`src/rtl/i2c_init_sequencer.sv`:
```
// i2c_init_sequencer
// Walks a register-init table and drives a byte-level I2C master with
// START / write-byte / STOP strobes. Each register entry becomes one
// transaction: START, {DEV_ADDR,W}, {reg_addr,reg_data[8]}, reg_data[7:0],
// STOP. Entries with the delay flag set insert a fixed wait instead.
//
// Ports
//   CLK_I2C, RST_I2C      clock, asynchronous active-high reset
//   start_trigger         run request (honoured only in IDLE/DONE/FAIL)
//   tbl_index / tbl_entry table lookup; tbl_entry is a combinational
//                         function of tbl_index {delay, reg_addr[6:0], reg_data[8:0]}
//   i2c_out, i2c_start, i2c_end, i2c_write   command strobes and byte to master
//   i2c_ready, i2c_error  master idle / NACK or bus fault (sampled in CMD_WAIT only)
//   busy, done, error     run status
//   fail_index            entry that exhausted its attempts
//
// Build option: define I2C_INIT_SEQUENCER_RETRY_EN to restart a failed entry
// up to MAX_RETRIES times; without it the first error ends the run in FAIL.
module i2c_init_sequencer #(
   parameter int         NUM_ENTRIES  = 10,
   parameter logic [6:0] DEV_ADDR     = 7'h1A,
   parameter int         DELAY_CYCLES = 50,
   parameter int         MAX_RETRIES  = 3
) (
   input  logic        CLK_I2C,
   input  logic        RST_I2C,
   input  logic        start_trigger,
   output logic [15:0] tbl_index,
   input  logic [16:0] tbl_entry,
   output logic [7:0]  i2c_out,
   output logic        i2c_start,
   output logic        i2c_end,
   output logic        i2c_write,
   input  logic        i2c_ready,
   input  logic        i2c_error,
   output logic        busy,
   output logic        done,
   output logic        error,
   output logic [15:0] fail_index
);

`ifdef I2C_INIT_SEQUENCER_RETRY_EN
   localparam bit RETRY_EN = 1'b1;
`else
   localparam bit RETRY_EN = 1'b0;
`endif

   // A zero-length delay still occupies one DELAY cycle.
   localparam int DW = (DELAY_CYCLES < 1) ? 1 : $clog2(DELAY_CYCLES + 1);
   localparam int RW = (MAX_RETRIES < 1) ? 1 : $clog2(MAX_RETRIES + 1);
   localparam logic [DW-1:0] DLAST = DW'((DELAY_CYCLES <= 1) ? 0 : DELAY_CYCLES - 1);

   typedef enum logic [2:0] {IDLE, FETCH, CMD, CMD_WAIT, DELAY, RECOVER, DONE, FAIL} state_t;

   state_t        state, state_n;
   logic [2:0]    step, step_n;
   logic [15:0]   entry, entry_n;      // {reg_addr, reg_data} of the active entry
   logic [DW-1:0] dcnt, dcnt_n;
   logic [RW-1:0] retry, retry_n;
   logic          rec_sent, rec_n;     // RECOVER has already issued its STOP
   logic [15:0]   idx_n, fidx_n;

   always_ff @(posedge CLK_I2C or posedge RST_I2C) begin
      if (RST_I2C) begin
         state      <= IDLE;
         step       <= '0;
         entry      <= '0;
         dcnt       <= '0;
         retry      <= '0;
         rec_sent   <= 1'b0;
         tbl_index  <= '0;
         fail_index <= '0;
      end else begin
         state      <= state_n;
         step       <= step_n;
         entry      <= entry_n;
         dcnt       <= dcnt_n;
         retry      <= retry_n;
         rec_sent   <= rec_n;
         tbl_index  <= idx_n;
         fail_index <= fidx_n;
      end
   end

   always_comb begin
      state_n   = state;
      step_n    = step;
      entry_n   = entry;
      dcnt_n    = dcnt;
      retry_n   = retry;
      rec_n     = rec_sent;
      idx_n     = tbl_index;
      fidx_n    = fail_index;
      i2c_out   = 8'h00;
      i2c_start = 1'b0;
      i2c_end   = 1'b0;
      i2c_write = 1'b0;
      busy      = !(state inside {IDLE, DONE, FAIL});
      done      = (state == DONE);
      error     = (state == FAIL);

      case (state)
         IDLE, DONE, FAIL: begin
            if (start_trigger) begin
               state_n = FETCH;
               idx_n   = '0;
               retry_n = '0;
               fidx_n  = '0;
            end
         end
         FETCH: begin
            if (tbl_index == 16'(NUM_ENTRIES)) begin
               state_n = DONE;
            end else if (tbl_entry[16]) begin
               state_n = DELAY;
               dcnt_n  = '0;
            end else begin
               state_n = CMD;
               step_n  = '0;
               entry_n = tbl_entry[15:0];
            end
         end
         CMD: begin
            // entry[15:8] is {reg_addr, reg_data[8]} by construction.
            case (step)
               3'd1:    i2c_out = {DEV_ADDR, 1'b0};
               3'd2:    i2c_out = entry[15:8];
               3'd3:    i2c_out = entry[7:0];
               default: i2c_out = 8'h00;
            endcase
            if (i2c_ready) begin
               case (step)
                  3'd0:    i2c_start = 1'b1;
                  3'd4:    i2c_end   = 1'b1;
                  default: i2c_write = 1'b1;
               endcase
               state_n = CMD_WAIT;
            end
         end
         CMD_WAIT: begin
            if (i2c_error) begin
               state_n = RECOVER;
               rec_n   = 1'b0;
            end else if (step == 3'd4) begin
               state_n = FETCH;
               idx_n   = tbl_index + 16'd1;
               retry_n = '0;
            end else begin
               state_n = CMD;
               step_n  = step + 3'd1;
            end
         end
         RECOVER: begin
            if (!rec_sent) begin
               if (i2c_ready) begin
                  i2c_end = 1'b1;
                  rec_n   = 1'b1;
               end
            end else if (RETRY_EN && (retry < RW'(MAX_RETRIES))) begin
               state_n = CMD;
               step_n  = '0;
               retry_n = retry + RW'(1);
            end else begin
               state_n = FAIL;
               fidx_n  = tbl_index;
            end
         end
         DELAY: begin
            if (dcnt >= DLAST) begin
               state_n = FETCH;
               idx_n   = tbl_index + 16'd1;
            end else begin
               dcnt_n = dcnt + DW'(1);
            end
         end
         default: state_n = IDLE;
      endcase
   end

endmodule

```
`config.mk`:
```
export PLATFORM = asap7
export DESIGN_NAME = i2c_init_sequencer
export DESIGN_NICKNAME = d
export VERILOG_FILES = /design/src/rtl/i2c_init_sequencer.sv
export SDC_FILE = /design/constraint.sdc
export NUM_CORES = 1
export LEC_CHECK = 0
export BUFFER_PORTS_ARGS = -buffer_cell BUFx2_ASAP7_75t_R
export CORE_MARGIN = 1.5
export CORE_UTILIZATION = 60
export CORNER = WC
export DETAILED_ROUTE_END_ITERATION = 16
export GPL_TIMING_DRIVEN = 1
export PLACE_DENSITY = 0.85
export SKIP_LAST_GASP = 1
export SYNTH_ARGS = -nofsm -noshare
export SYNTH_HDL_FRONTEND = slang
export SYNTH_SLANG_ARGS = --single-unit
```
`constraint.sdc`:
```
# times in ps, capacitances in fF
create_clock -name CLK_I2C -period 1060 [get_ports CLK_I2C]
set_input_delay 53 -clock CLK_I2C [delete_from_list [all_inputs] [get_ports CLK_I2C]]
set_output_delay 53 -clock CLK_I2C [all_outputs]
set_load 0.5 [all_outputs]
```
# After elaboration in Yosys (flattened, before gate mapping)
# Cells that the tools add are included.
[word_totals]
reg_bits = 61
[op_classes]
add_sub_neg = 3
order_cmp = 1
eq_ne = 24
muxes = 41
bitwise = 2
n_reduce_logical = 18
[op_table]
columns = ["operator", "count"]
rows = [
  ["$mux 16", 5],
  ["$pmux 16 s3", 1],
  ["$mux 3", 11],
  ["$pmux 16 s2", 1],
  ["$ne 2x2->1 const B", 12],
  ["$pmux 8 s3", 1],
  ["$mux 6", 3],
  ["$pmux 3 s6", 1],
  ["$add 16x1->16 const B", 1],
  ["$eq 16x4->1 const B", 1],
  ["$eq 3x3->1 const B", 5],
  ["$eq 3x2->1 const B", 4],
  ["$mux 1", 12],
  ["$pmux 6 s2", 1],
  ["$reduce_and 5->1", 2],
  ["$mux 8", 1],
  ["$reduce_and 4->1", 2],
  ["$reduce_bool 2->1", 4],
  ["$add 6x1->6 const B", 1],
  ["$eq 3x1->1 const B", 2],
  ["$ge 6x6->1 const B", 1],
  ["$logic_not 3->1", 2],
  ["$pmux 3 s2", 1],
  ["$reduce_and 3->1", 2],
  ["other kinds (9)", 12],
]

# Longest topological paths before layout
# Gate-level depths: netlist of run 1.
[logic_depth]
depth_word = 5
mapped_depth = 8
mapped_depth_nobuf = 5

# Worst setup path before layout of run 1
# No wires, ideal clock.
[synth_timing]
path_kind = "reg2reg"
startpoint = "register dcnt[1]"
endpoint = "register tbl_index[8]"
setup_time_ps = 37.9
t_arrival_ps = 410.9
required_ps = 1022.1
path_slack_ps = 611.2
path_stages_with_launch = 8
path_buffers = 2
synth_period_minus_slack_ps = 448.8
cell_sequence = "DFFASRHQNx1 > AND4x2 > OA211x2 > BUFx6f > OR3x2 > BUFx6f > OR3x1 > AOI21x1"
[synth_via]
elab_chain_len = 3
[synth_rtl]
columns = ["element", "line", "text"]
rows = [
  ["from (decl)", "58", "logic [DW-1:0] dcnt, dcnt_n;"],
  ["from (signal assigned)", "77", "dcnt <= dcnt_n;"],
  ["$ge 6x6->1", "169", "if (dcnt >= DLAST) begin"],
  ["$ne 2x2->1 (no line)", "n/a", ""],
  ["$reduce_and 5->1 (no line)", "n/a", ""],
  ["to (signal assigned)", "80", "tbl_index <= idx_n;"],
  ["to (decl)", "28", "output logic [15:0] tbl_index,"],
]
# Every way passes these cells.
# A chain may end at the register's enable or synchronous reset.

# Worst setup path in the final report of run 1
[layout_timing]
startpoint = "register state[1]"
endpoint = "output i2c_out[7]"
[layout_via]
elab_chain_len = 2
[layout_rtl]
columns = ["element", "line", "text"]
rows = [
  ["from (decl)", "55", "state_t state, state_n;"],
  ["from (signal assigned)", "74", "state <= state_n;"],
  ["$eq 3x2->1", "102", "case (state)"],
  ["$mux 8", "102", ""],
  ["to (decl)", "30", "output logic [7:0] i2c_out,"],
]
# Every way passes these cells.

==> results of run 1 <==
stage by stage:
stage | std cells | util (%)
after floorplan | 458 | -
after global placement | 563 | 69.7
after detailed placement | 563 | 69.7
after CTS | 596 | 73.0
after global routing | 607 | 73.9
final | 607 | 73.9
area by class of cell:
| class | count | area, sq um |
|---|---|---|
| fillers | 456 | 22.5 |
| multi-input cells | 249 | 24.9 |
| inverters | 56 | 2.51 |
| flip-flops and latches | 61 | 23.1 |
| repair buffers | 96 | 7.00 |
| well taps | 68 | 1.98 |
| clock buffers | 12 | 1.24 |
| clock inverters | 4 | 0.335 |
| tie cells | 61 | 2.67 |
power groups by stage:
| stage | Combinational (mW) | Sequential, mW | Clock (mW) |
|---|---|---|---|
| 2_1_floorplan | 0.114 | 0.0755 | 0 |
| 3_3_place_gp | 0.113 | 0.0836 | 0 |
| 3_5_place_dp | 0.114 | 0.0839 | 0 |
| 4_1_cts | 0.115 | 0.0826 | 0.0376 |
| 5_1_grt | 0.123 | 0.0840 | 0.0397 |
| 6_report | 0.117 | 0.0830 | 0.0374 |
cell families (layout without fill, tap and decap cells):
kind of cell / Yosys count / after routing / synth area share [%]
flip-flops: 61 / 61 / 43.3
AO/OA/AOI/OAI: 120 / 120 / 23.7
buffers and inverters: 87 / 168 / 9.95
other: 1 / 61 / 0.0820
AND/OR/NAND/NOR: 129 / 129 / 22.9
flip-flops by register name (all words and copies together), names as in the netlist:
register,flops
dcnt,6
fail_index,16
rec_sent,1
step,3
state,3
entry,16
tbl_index,16
Yosys cell counts (2+ instances only):
library cell	n
AND2x2	11
AND3x1	23
AND4x1	9
AND5x1	4
AO21x1	45
AO32x1	4
AOI211x1	4
AOI21x1	10
BUFx2	18
BUFx3	6
BUFx6f	6
DFFASRHQNx1	61
INVx1	54
INVx2	2
NAND2x1	29
NAND3x1	2
NOR2x1	12
NOR3x1	3
OA211x2	15
OA21x2	30
OAI21x1	9
OR2x2	8
OR3x1	13
OR4x1	8
OR5x1	2
final timing paths:
check,startpoint,to,slack [ps],cells after the start
worst max-delay path,state[1],i2c_out[7],473,5
worst min-delay path,tbl_entry[15],entry[15],10,3
worst max register to register,state[1],tbl_index[11],510,5
worst min register to register,tbl_index[8],tbl_index[8],102,1
max in group asynchronous,RST_I2C,tbl_index[1],837,5
min in group asynchronous,RST_I2C,fail_index[4],28,4
critical path, cell delays in order, from the launching register on:
cell         delay (ps)
DFFASRHQNx1         157
INVx2                60
AND3x1               81
AND3x1               65
OA211x2              47
BUFx2                28
metal layers:
layer | wire length [um] | GRT usage, % | up-vias
M1 | - | - | 1569
M2 | 369 | 19.4 | 2259
M3 | 547 | 16.8 | 332
M4 | 130 | 3.35 | 50
M5 | 38 | 2.64 | 0
M6 | 0 | 0 | 0
M7 | 0 | 0 | -
timing repair:
action,CTS,global route
endpoints found under the hold margin,42,16
hold buffers,17,11
resized for setup,0,0
==> results.toml, run 1 <==
[drt]
post_drt_wl_per_cell_um = 1.79
ant_nets = 0
vias = 4210
via_per_inst = 6.94
drt_pre_antenna_iters = 4
drc = 0
drtIter0Drc = 203
routed_wl_um = 1090

[sta]
hold_slack_ps = 10.5
tightest_slew_ps = 235
slew_headroom_pct = 26.6
fin_worst_skew_ps = 10.0
min_period_ps = 587
drv_slew = 0
finalCritPeriodShare_pct = 55.4
clock.fmax_ghz = 1.70
rsz0062_at_grt = "false"
setup_slack_ps = 473
setup_violations = 0
finalSetupTns_ps = 0
hold_viol = 0

[placed_design]
dp_hpwl_um = 772
routabilityCongestion = 0.571
numPortBuffers = 67
dpl_cell_area_sq_um = 60.1
dpl_worst_slack_ps = 526

[cells_and_area]
n_antenna_cell = 0
final_cell_mix = "105 x BUFx2, 61 x DFFASRHQNx1, 61 x TIEHIx1, 53 x INVx1, 45 x AO21x1"
stdcell_area_sq_um = 63.7
final_nets = 556
final_common_cell = "BUFx2"
area_growth_syn_to_layout_pct = 19.5
drive_gt1_share_pct = 34.3

[synth]
syn_inst = 398
synth_ff_type = "DFFASRHQNx1"
ys_ff_latch = 61
netlist_top_cells_area = "DFFASRHQNx1 43%, AO21x1 7.4%, OA21x2 5.7%"
yosysSeqAreaShare_pct = 43.3
yosysTopAreaCell = "DFFASRHQNx1"
synth_cell_types = 35
synthArstFlopShare_pct = 100
ys_warn_count = 1
syn_avg_cell_area_sq_um = 0.134
synth_top_area_share_pct = 43.3
syn-cell-area_sq_um = 53.4

[global_route]
overflow = 0
grt_max_degree = 36
grt.total_usage_pct = 8.59
grt_pass1_vias = 3700
grt_pass1_wl_um = 1740

[clocking]
clk_pin_slew_ps = 50
post-cts-setup-buffer-count = 0
cts_buffers = 9
cts_tree = "built"
cts-root-buf = "BUFx2"
cts_sinks = 61
clock_latency_ps = 96
clk_path_buf_depth = 2
htreeDepth = 3

[power]
pwr-share-comb_pct = 49.2
total_power_uw = 237
switching_share_pct = 42.3
power_frac_clock_pct = 15.8
power_density_mw_per_mm2 = 3720
leakage_nw = 675
irDropWorstVdd_v = 0.00117
p_seq_share_pct = 35.0
power_switching_uw = 100
p_int_uw = 136

[die]
initial_core_util_pct = 61.9
die_area_sq_um = 155
num_io_pins = 68
num_rows = 34
die_y_um = 12.4
fp.dieW_um = 12.4
coreArea_sq_um = 86.3

[setup_path]
worst-setup-path-type = "reg2out"
endpoint_kind = "output pin"
cp-start-kind = "flop"
required_ps = 1007
path_max_fanout = 12
cp.arrival_ps = 534

[worst_hold_path]
min_path_type = "in2reg"

[outcome]
status = "finished, final reports clean"

[job]
cap_violations = 0
No activity file was read; power rests on OpenSTA's default activity.
==> run 2, diff against run 1 <==
- ABC_AREA: not set -> 1
- CORE_UTILIZATION: 60 -> 58
- PLACE_DENSITY: 0.85 -> 0.82
- clock period: 1060 -> 610 ps (I/O delays scaled with it)
==> run 2 against run 1 <==
  * Synthesized area increased by 6.6%
  * Final cell count increased by 9.2%
  * Combinational power increased by 41%
  * Global-route usage about the same
  * Largest cell class unchanged
  * Largest power group unchanged
  * Worst hold slack got worse by 5.6 ps
  * Sequential share of layout area decreased by 2.8 points
==> results.toml, run 2 <==
[die]
initial_core_util_pct = 59.2
num_io_pins = 68
coreArea_sq_um = 96.1
fp.dieW_um = 12.9
num_rows = 36
die_area_sq_um = 166
die_y_um = 12.9

[clocking]
clk_pin_slew_ps = 51
htreeDepth = 3
cts_tree = "built"
cts_sinks = 61
cts_buffers = 9
clk_path_buf_depth = 2
cts-root-buf = "BUFx2"
clock_latency_ps = 93

[placed_design]
routabilityCongestion = 0.546
dp_hpwl_um = 845
numPortBuffers = 67

[global_route]
grt_pass1_wl_um = 1860
grt.total_usage_pct = 8.59
grt_max_degree = 47
overflow = 0
grt_pass1_vias = 3981

[synth]
ys_ff_latch = 61
synthArstFlopShare_pct = 100
synth.most_common_cell = "NAND2x1"
yosysSeqAreaShare_pct = 40.7
synth_cell_types = 29
syn_avg_cell_area_sq_um = 0.134
ys_warn_count = 1
netlist_top_cells_area = "DFFASRHQNx1 41%, OAI21x1 11%, NAND2x1 11%"
synth_top_area_share_pct = 40.7
syn_inst = 425
syn-cell-area_sq_um = 56.9
ys_top_cells_by_count = "69 x NAND2x1, 67 x INVx1, 61 x DFFASRHQNx1"
yosysTopAreaCell = "DFFASRHQNx1"
synth_ff_type = "DFFASRHQNx1"

[setup_path]
worst-setup-path-type = "reg2out"
endpoint_kind = "output pin"
cp-start-kind = "flop"
required_ps = 580
path_max_fanout = 10
cp.arrival_ps = 531

[cells_and_area]
area_growth_syn_to_layout_pct = 21.6
n_antenna_cell = 0
final_util_pct = 72.0
final_nets = 609
final_common_cell = "BUFx2"
fillerInstances = 519
top_regs = "entry: 16 flops, fail_index: 16 flops, tbl_index: 16 flops"
drive_gt1_share_pct = 28.6
final_cell_mix = "120 x BUFx2, 69 x NAND2x1, 66 x INVx1, 61 x DFFASRHQNx1, 61 x TIEHIx1"

[worst_hold_path]
min_path_type = "in2async"

[sta]
fin_worst_skew_ps = 9.76
finalCritPeriodShare_pct = 92.1
tightest_slew_ps = 280
hold_slack_ps = 4.88
min_period_ps = 562
slew_headroom_pct = 12.5
setup_violations = 0
hold_viol = 0
drv_slew = 0
clock.fmax_ghz = 1.78
rsz0062_at_grt = "false"
finalSetupTns_ps = 0

[drt]
drt_pre_antenna_iters = 4
ant_nets = 0
via_per_inst = 6.22
routed_wl_um = 1140
post_drt_wl_per_cell_um = 1.72
drtIter0Drc = 117
vias = 4126
drc = 0

[outcome]
status = "finished, final reports clean"

[job]
cap_violations = 0

[power]
total_power_uw = 336
leakage_nw = 745
irDropWorstVdd_v = 0.00249
power_density_mw_per_mm2 = 4860
-- run 2: timing repair --
action / in CTS / in global routing
setup buffers: 0 / 0
hold endpoints to repair: 69 / 0
resized for setup: 0 / 0
hold buffers: 39 / 0
-- run 2: worst max-delay path: stages (launching register included) --
cell         delay [ps]
DFFASRHQNx1         136
INVx1                58
AND3x1               95
INVx1                64
NOR2x1               24
OA21x2               35
BUFx2                25
-- run 2: worst paths after layout --
path	start	to	slack, ps	cells past startpoint
max in group asynchronous	RST_I2C	tbl_index[1]	427	4
hold reg to reg	entry[14]	entry[14]	81	1
hold / removal	RST_I2C	entry[9]	5	3
setup / recovery	state[1]	i2c_end	48	6
min in group CLK_I2C	start_trigger	tbl_index[12]	8	5
setup reg to reg	state[2]	tbl_index[15]	82	9
-- run 2: final cells by class --
type                    instances  area (sq um)  share of cell area, %
flip-flops and latches         61          23.1                   33.5
multi-input cells             271          28.6                   41.4
tie cells                      61          2.67                   3.86
clock buffers                  12          1.01                   1.46
well taps                      72          2.10                   3.04
inverters                      73          3.32                   4.81
repair buffers                110          8.06                   11.7
clock inverters                 3         0.248                  0.359
-- run 2: logic make-up (layout without fill, tap and decap cells) --
kind of cell	Yosys count	count (layout)	synth area share (%)
buffers and inverters	92	198	8.97
AND/OR/NAND/NOR	151	151	25.1
XOR/XNOR	7	7	1.97
other	1	61	0.0769
flip-flops	61	61	40.7
AO/OA/AOI/OAI	113	113	23.2
-- run 2: metrics by stage --
| stage | area (sq um) | cells | setup WS, ps |
|---|---|---|---|
| floorplan | 59.5 | 485 | 164 |
| global placement | 65.0 | 609 | 108 |
| detailed placement | 65.0 | 609 | 96.8 |
| CTS | 69.1 | 663 | 53.9 |
| global route | 69.1 | 663 | 29.4 |
| finish | 69.1 | 663 | 48.1 |
-- run 2: metal layers --
layer | share of wire (%) | routed length (um) | vias up | GRT usage [%]
M7 | 0 | 0 | - | 0
M6 | 0 | 0 | 0 | 0
M4 | 9.0 | 103 | 59 | 2.06
M1 | - | - | 1610 | -
M5 | 4.8 | 55 | 0 | 3.15
M3 | 52 | 588 | 251 | 18.0
M2 | 34 | 391 | 2206 | 18.7
-- run 2: power by group --
group	internal [mW]	switching (mW)	total [mW]
clock network	0.0213	0.0335	0.0548
logic	0.0538	0.110	0.165
registers	0.0950	0.0212	0.116
==> run 3, diff against run 2 <==
- GPL_TIMING_DRIVEN: 1 -> 0
==> run 3 against run 2 <==
  * Die area unchanged
  * Register-to-register slack better by 16 ps
  * Core utilization up 2.7 points
  * Highest routed layer unchanged
  * Clock power up 7.5%
  * Final cell count up 3.6%
==> results.toml, run 3 (same netlist as run 2, synthesis figures left out) <==
[setup_path]
critPathTopFamily = "buffers and inverters"
r2r-start = "state[1]"
required_ps = 580
cp.arrival_ps = 518
path_buf_inv = 4
critical-path-max-stage-delay_ps = 136
path_max_fanout = 10
cp_cell_sequence = "INVx1, AND3x1, BUFx2, INVx1, NOR2x1, OA21x2, BUFx2"
r2r_cells = 7
worst-setup-path-type = "reg2out"
cpMaxStageDelayCell = "DFFASRHQNx1"
timing.rr.end = "tbl_index[10]"
rrSetupSlack_ps = 98
cp-start-kind = "flop"
endpoint_kind = "output pin"

[clocking]
clk_pin_slew_ps = 58
post-cts-setup-buffer-count = 0
cts-resized-gates = 0
clock_latency_ps = 97
clk_path_buf_depth = 2
htreeDepth = 3
cts-root-buf = "BUFx2"
cts_hold_buf = 44
cts_sinks = 61
cts_tree = "built"
cts_buffers = 9

[drt]
ant_nets = 0
routed_wl_um = 1180
post_drt_wl_per_cell_um = 1.72
wl_m2_um = 416
drc = 0
m3_length_um = 612
drt_pre_antenna_iters = 4
vias = 4266
drtIter0Drc = 103
via_per_inst = 6.21
route.m4.wl_um = 95

[die]
die_area_sq_um = 166
num_rows = 36
die_y_um = 12.9
coreArea_sq_um = 96.1
fp.dieW_um = 12.9
num_io_pins = 68
initial_core_util_pct = 59.2

[cells_and_area]
drive_gt1_share_pct = 31.4
top_regs = "entry: 16 flops, fail_index: 16 flops, tbl_index: 16 flops"
stdcell_area_sq_um = 71.7
final_common_cell = "BUFx2"
final_cell_mix = "131 x BUFx2, 69 x NAND2x1, 66 x INVx1, 61 x DFFASRHQNx1, 61 x TIEHIx1"
final_util_pct = 74.7
n_antenna_cell = 0
area_growth_syn_to_layout_pct = 26.2
final_nets = 632

[worst_hold_path]
min_path_type = "in2reg"
hold_path_depth = 5
hp-start = "tbl_entry[1]"
min_to = "entry[1]"

[sta]
min_period_ps = 549
rsz0062_at_grt = "false"
hold_viol = 0
hold_slack_ps = 7.29
slew_headroom_pct = 39.6
tightest_slew_ps = 193
setup_violations = 0
drv_slew = 0
finalCritPeriodShare_pct = 90.0
clock.fmax_ghz = 1.82
finalSetupTns_ps = 0
fin_worst_skew_ps = 10.6

[placed_design]
numPortBuffers = 67
routabilityCongestion = 0.536
dpl_cell_area_sq_um = 67.1
dp_hpwl_um = 900

[power]
total_power_uw = 359
leakage_nw = 800
power_density_mw_per_mm2 = 5000
irDropWorstVdd_v = 0.00205

[outcome]
status = "finished, final reports clean"

[global_route]
grt_max_degree = 31
grt_pass1_wl_um = 1930
grt_pass1_vias = 4162
overflow = 0
grt.total_usage_pct = 8.89

[job]
cap_violations = 0
==> run 3: changes by cell type in the layout (fill, tap and decap cells not counted), sizes merged <==
| cell | before | now |
|---|---|---|
| INV | 76 | 79 |
| BUF | 122 | 143 |
==> run 3: layer usage <==
metal / up-vias / GRT usage (%) / part of all wire [%]
M7: - / 0 / 0
M3: 242 / 19.1 / 52
M5: 0 / 3.27 / 5.0
M4: 54 / 2.20 / 8.0
M2: 2313 / 18.6 / 35
M6: 0 / 0 / 0
M1: 1657 / - / -
==> run 3: worst register-to-register path: stages (launching register included) <==
cell         delay (ps)
DFFASRHQNx1         136
INVx1                59
NAND3x1              35
INVx1                37
NOR2x1               42
INVx1               104
OAI21x1              47
OAI21x1              24
==> run 3: how the worst max path moves through the flow <==
| stage | startpoint | end | slack (ps) | cells after the start |
|---|---|---|---|---|
| global route | state[1] | i2c_end | 44 | 7 |
| floorplan | state[0] | dcnt[2] | 164 | 8 |
| CTS | state[1] | i2c_end | 62 | 7 |
| detailed placement | state[1] | tbl_index[10] | 111 | 7 |
| global placement | state[1] | tbl_index[13] | 117 | 7 |
| finish | state[1] | i2c_end | 61 | 7 |
==> run 3: where the power goes <==
part / internal (mW) / switching, mW / total, mW
sequential: 0.0949 / 0.0183 / 0.113
combinational: 0.0671 / 0.119 / 0.186
clock: 0.0207 / 0.0382 / 0.0589
==> run 3: final cells by class <==
type / instances / area [sq um]
sequential: 61 / 23.1
clock buffer: 10 / 0.831
buffer: 19 / 1.81
multi-input combinational: 271 / 28.6
tie: 61 / 2.67
tap: 72 / 2.10
fill: 485 / 24.3
clock inverter: 6 / 0.569
timing repair buffer: 114 / 8.72
inverter: 73 / 3.32
==> run 3: metrics by stage <==
step | setup slack [ps] | cells
after floorplan | 164 | 485
after global placement | 117 | 624
after detailed placement | 111 | 626
after CTS | 61.6 | 686
after global routing | 44.0 | 687
final | 61.2 | 687
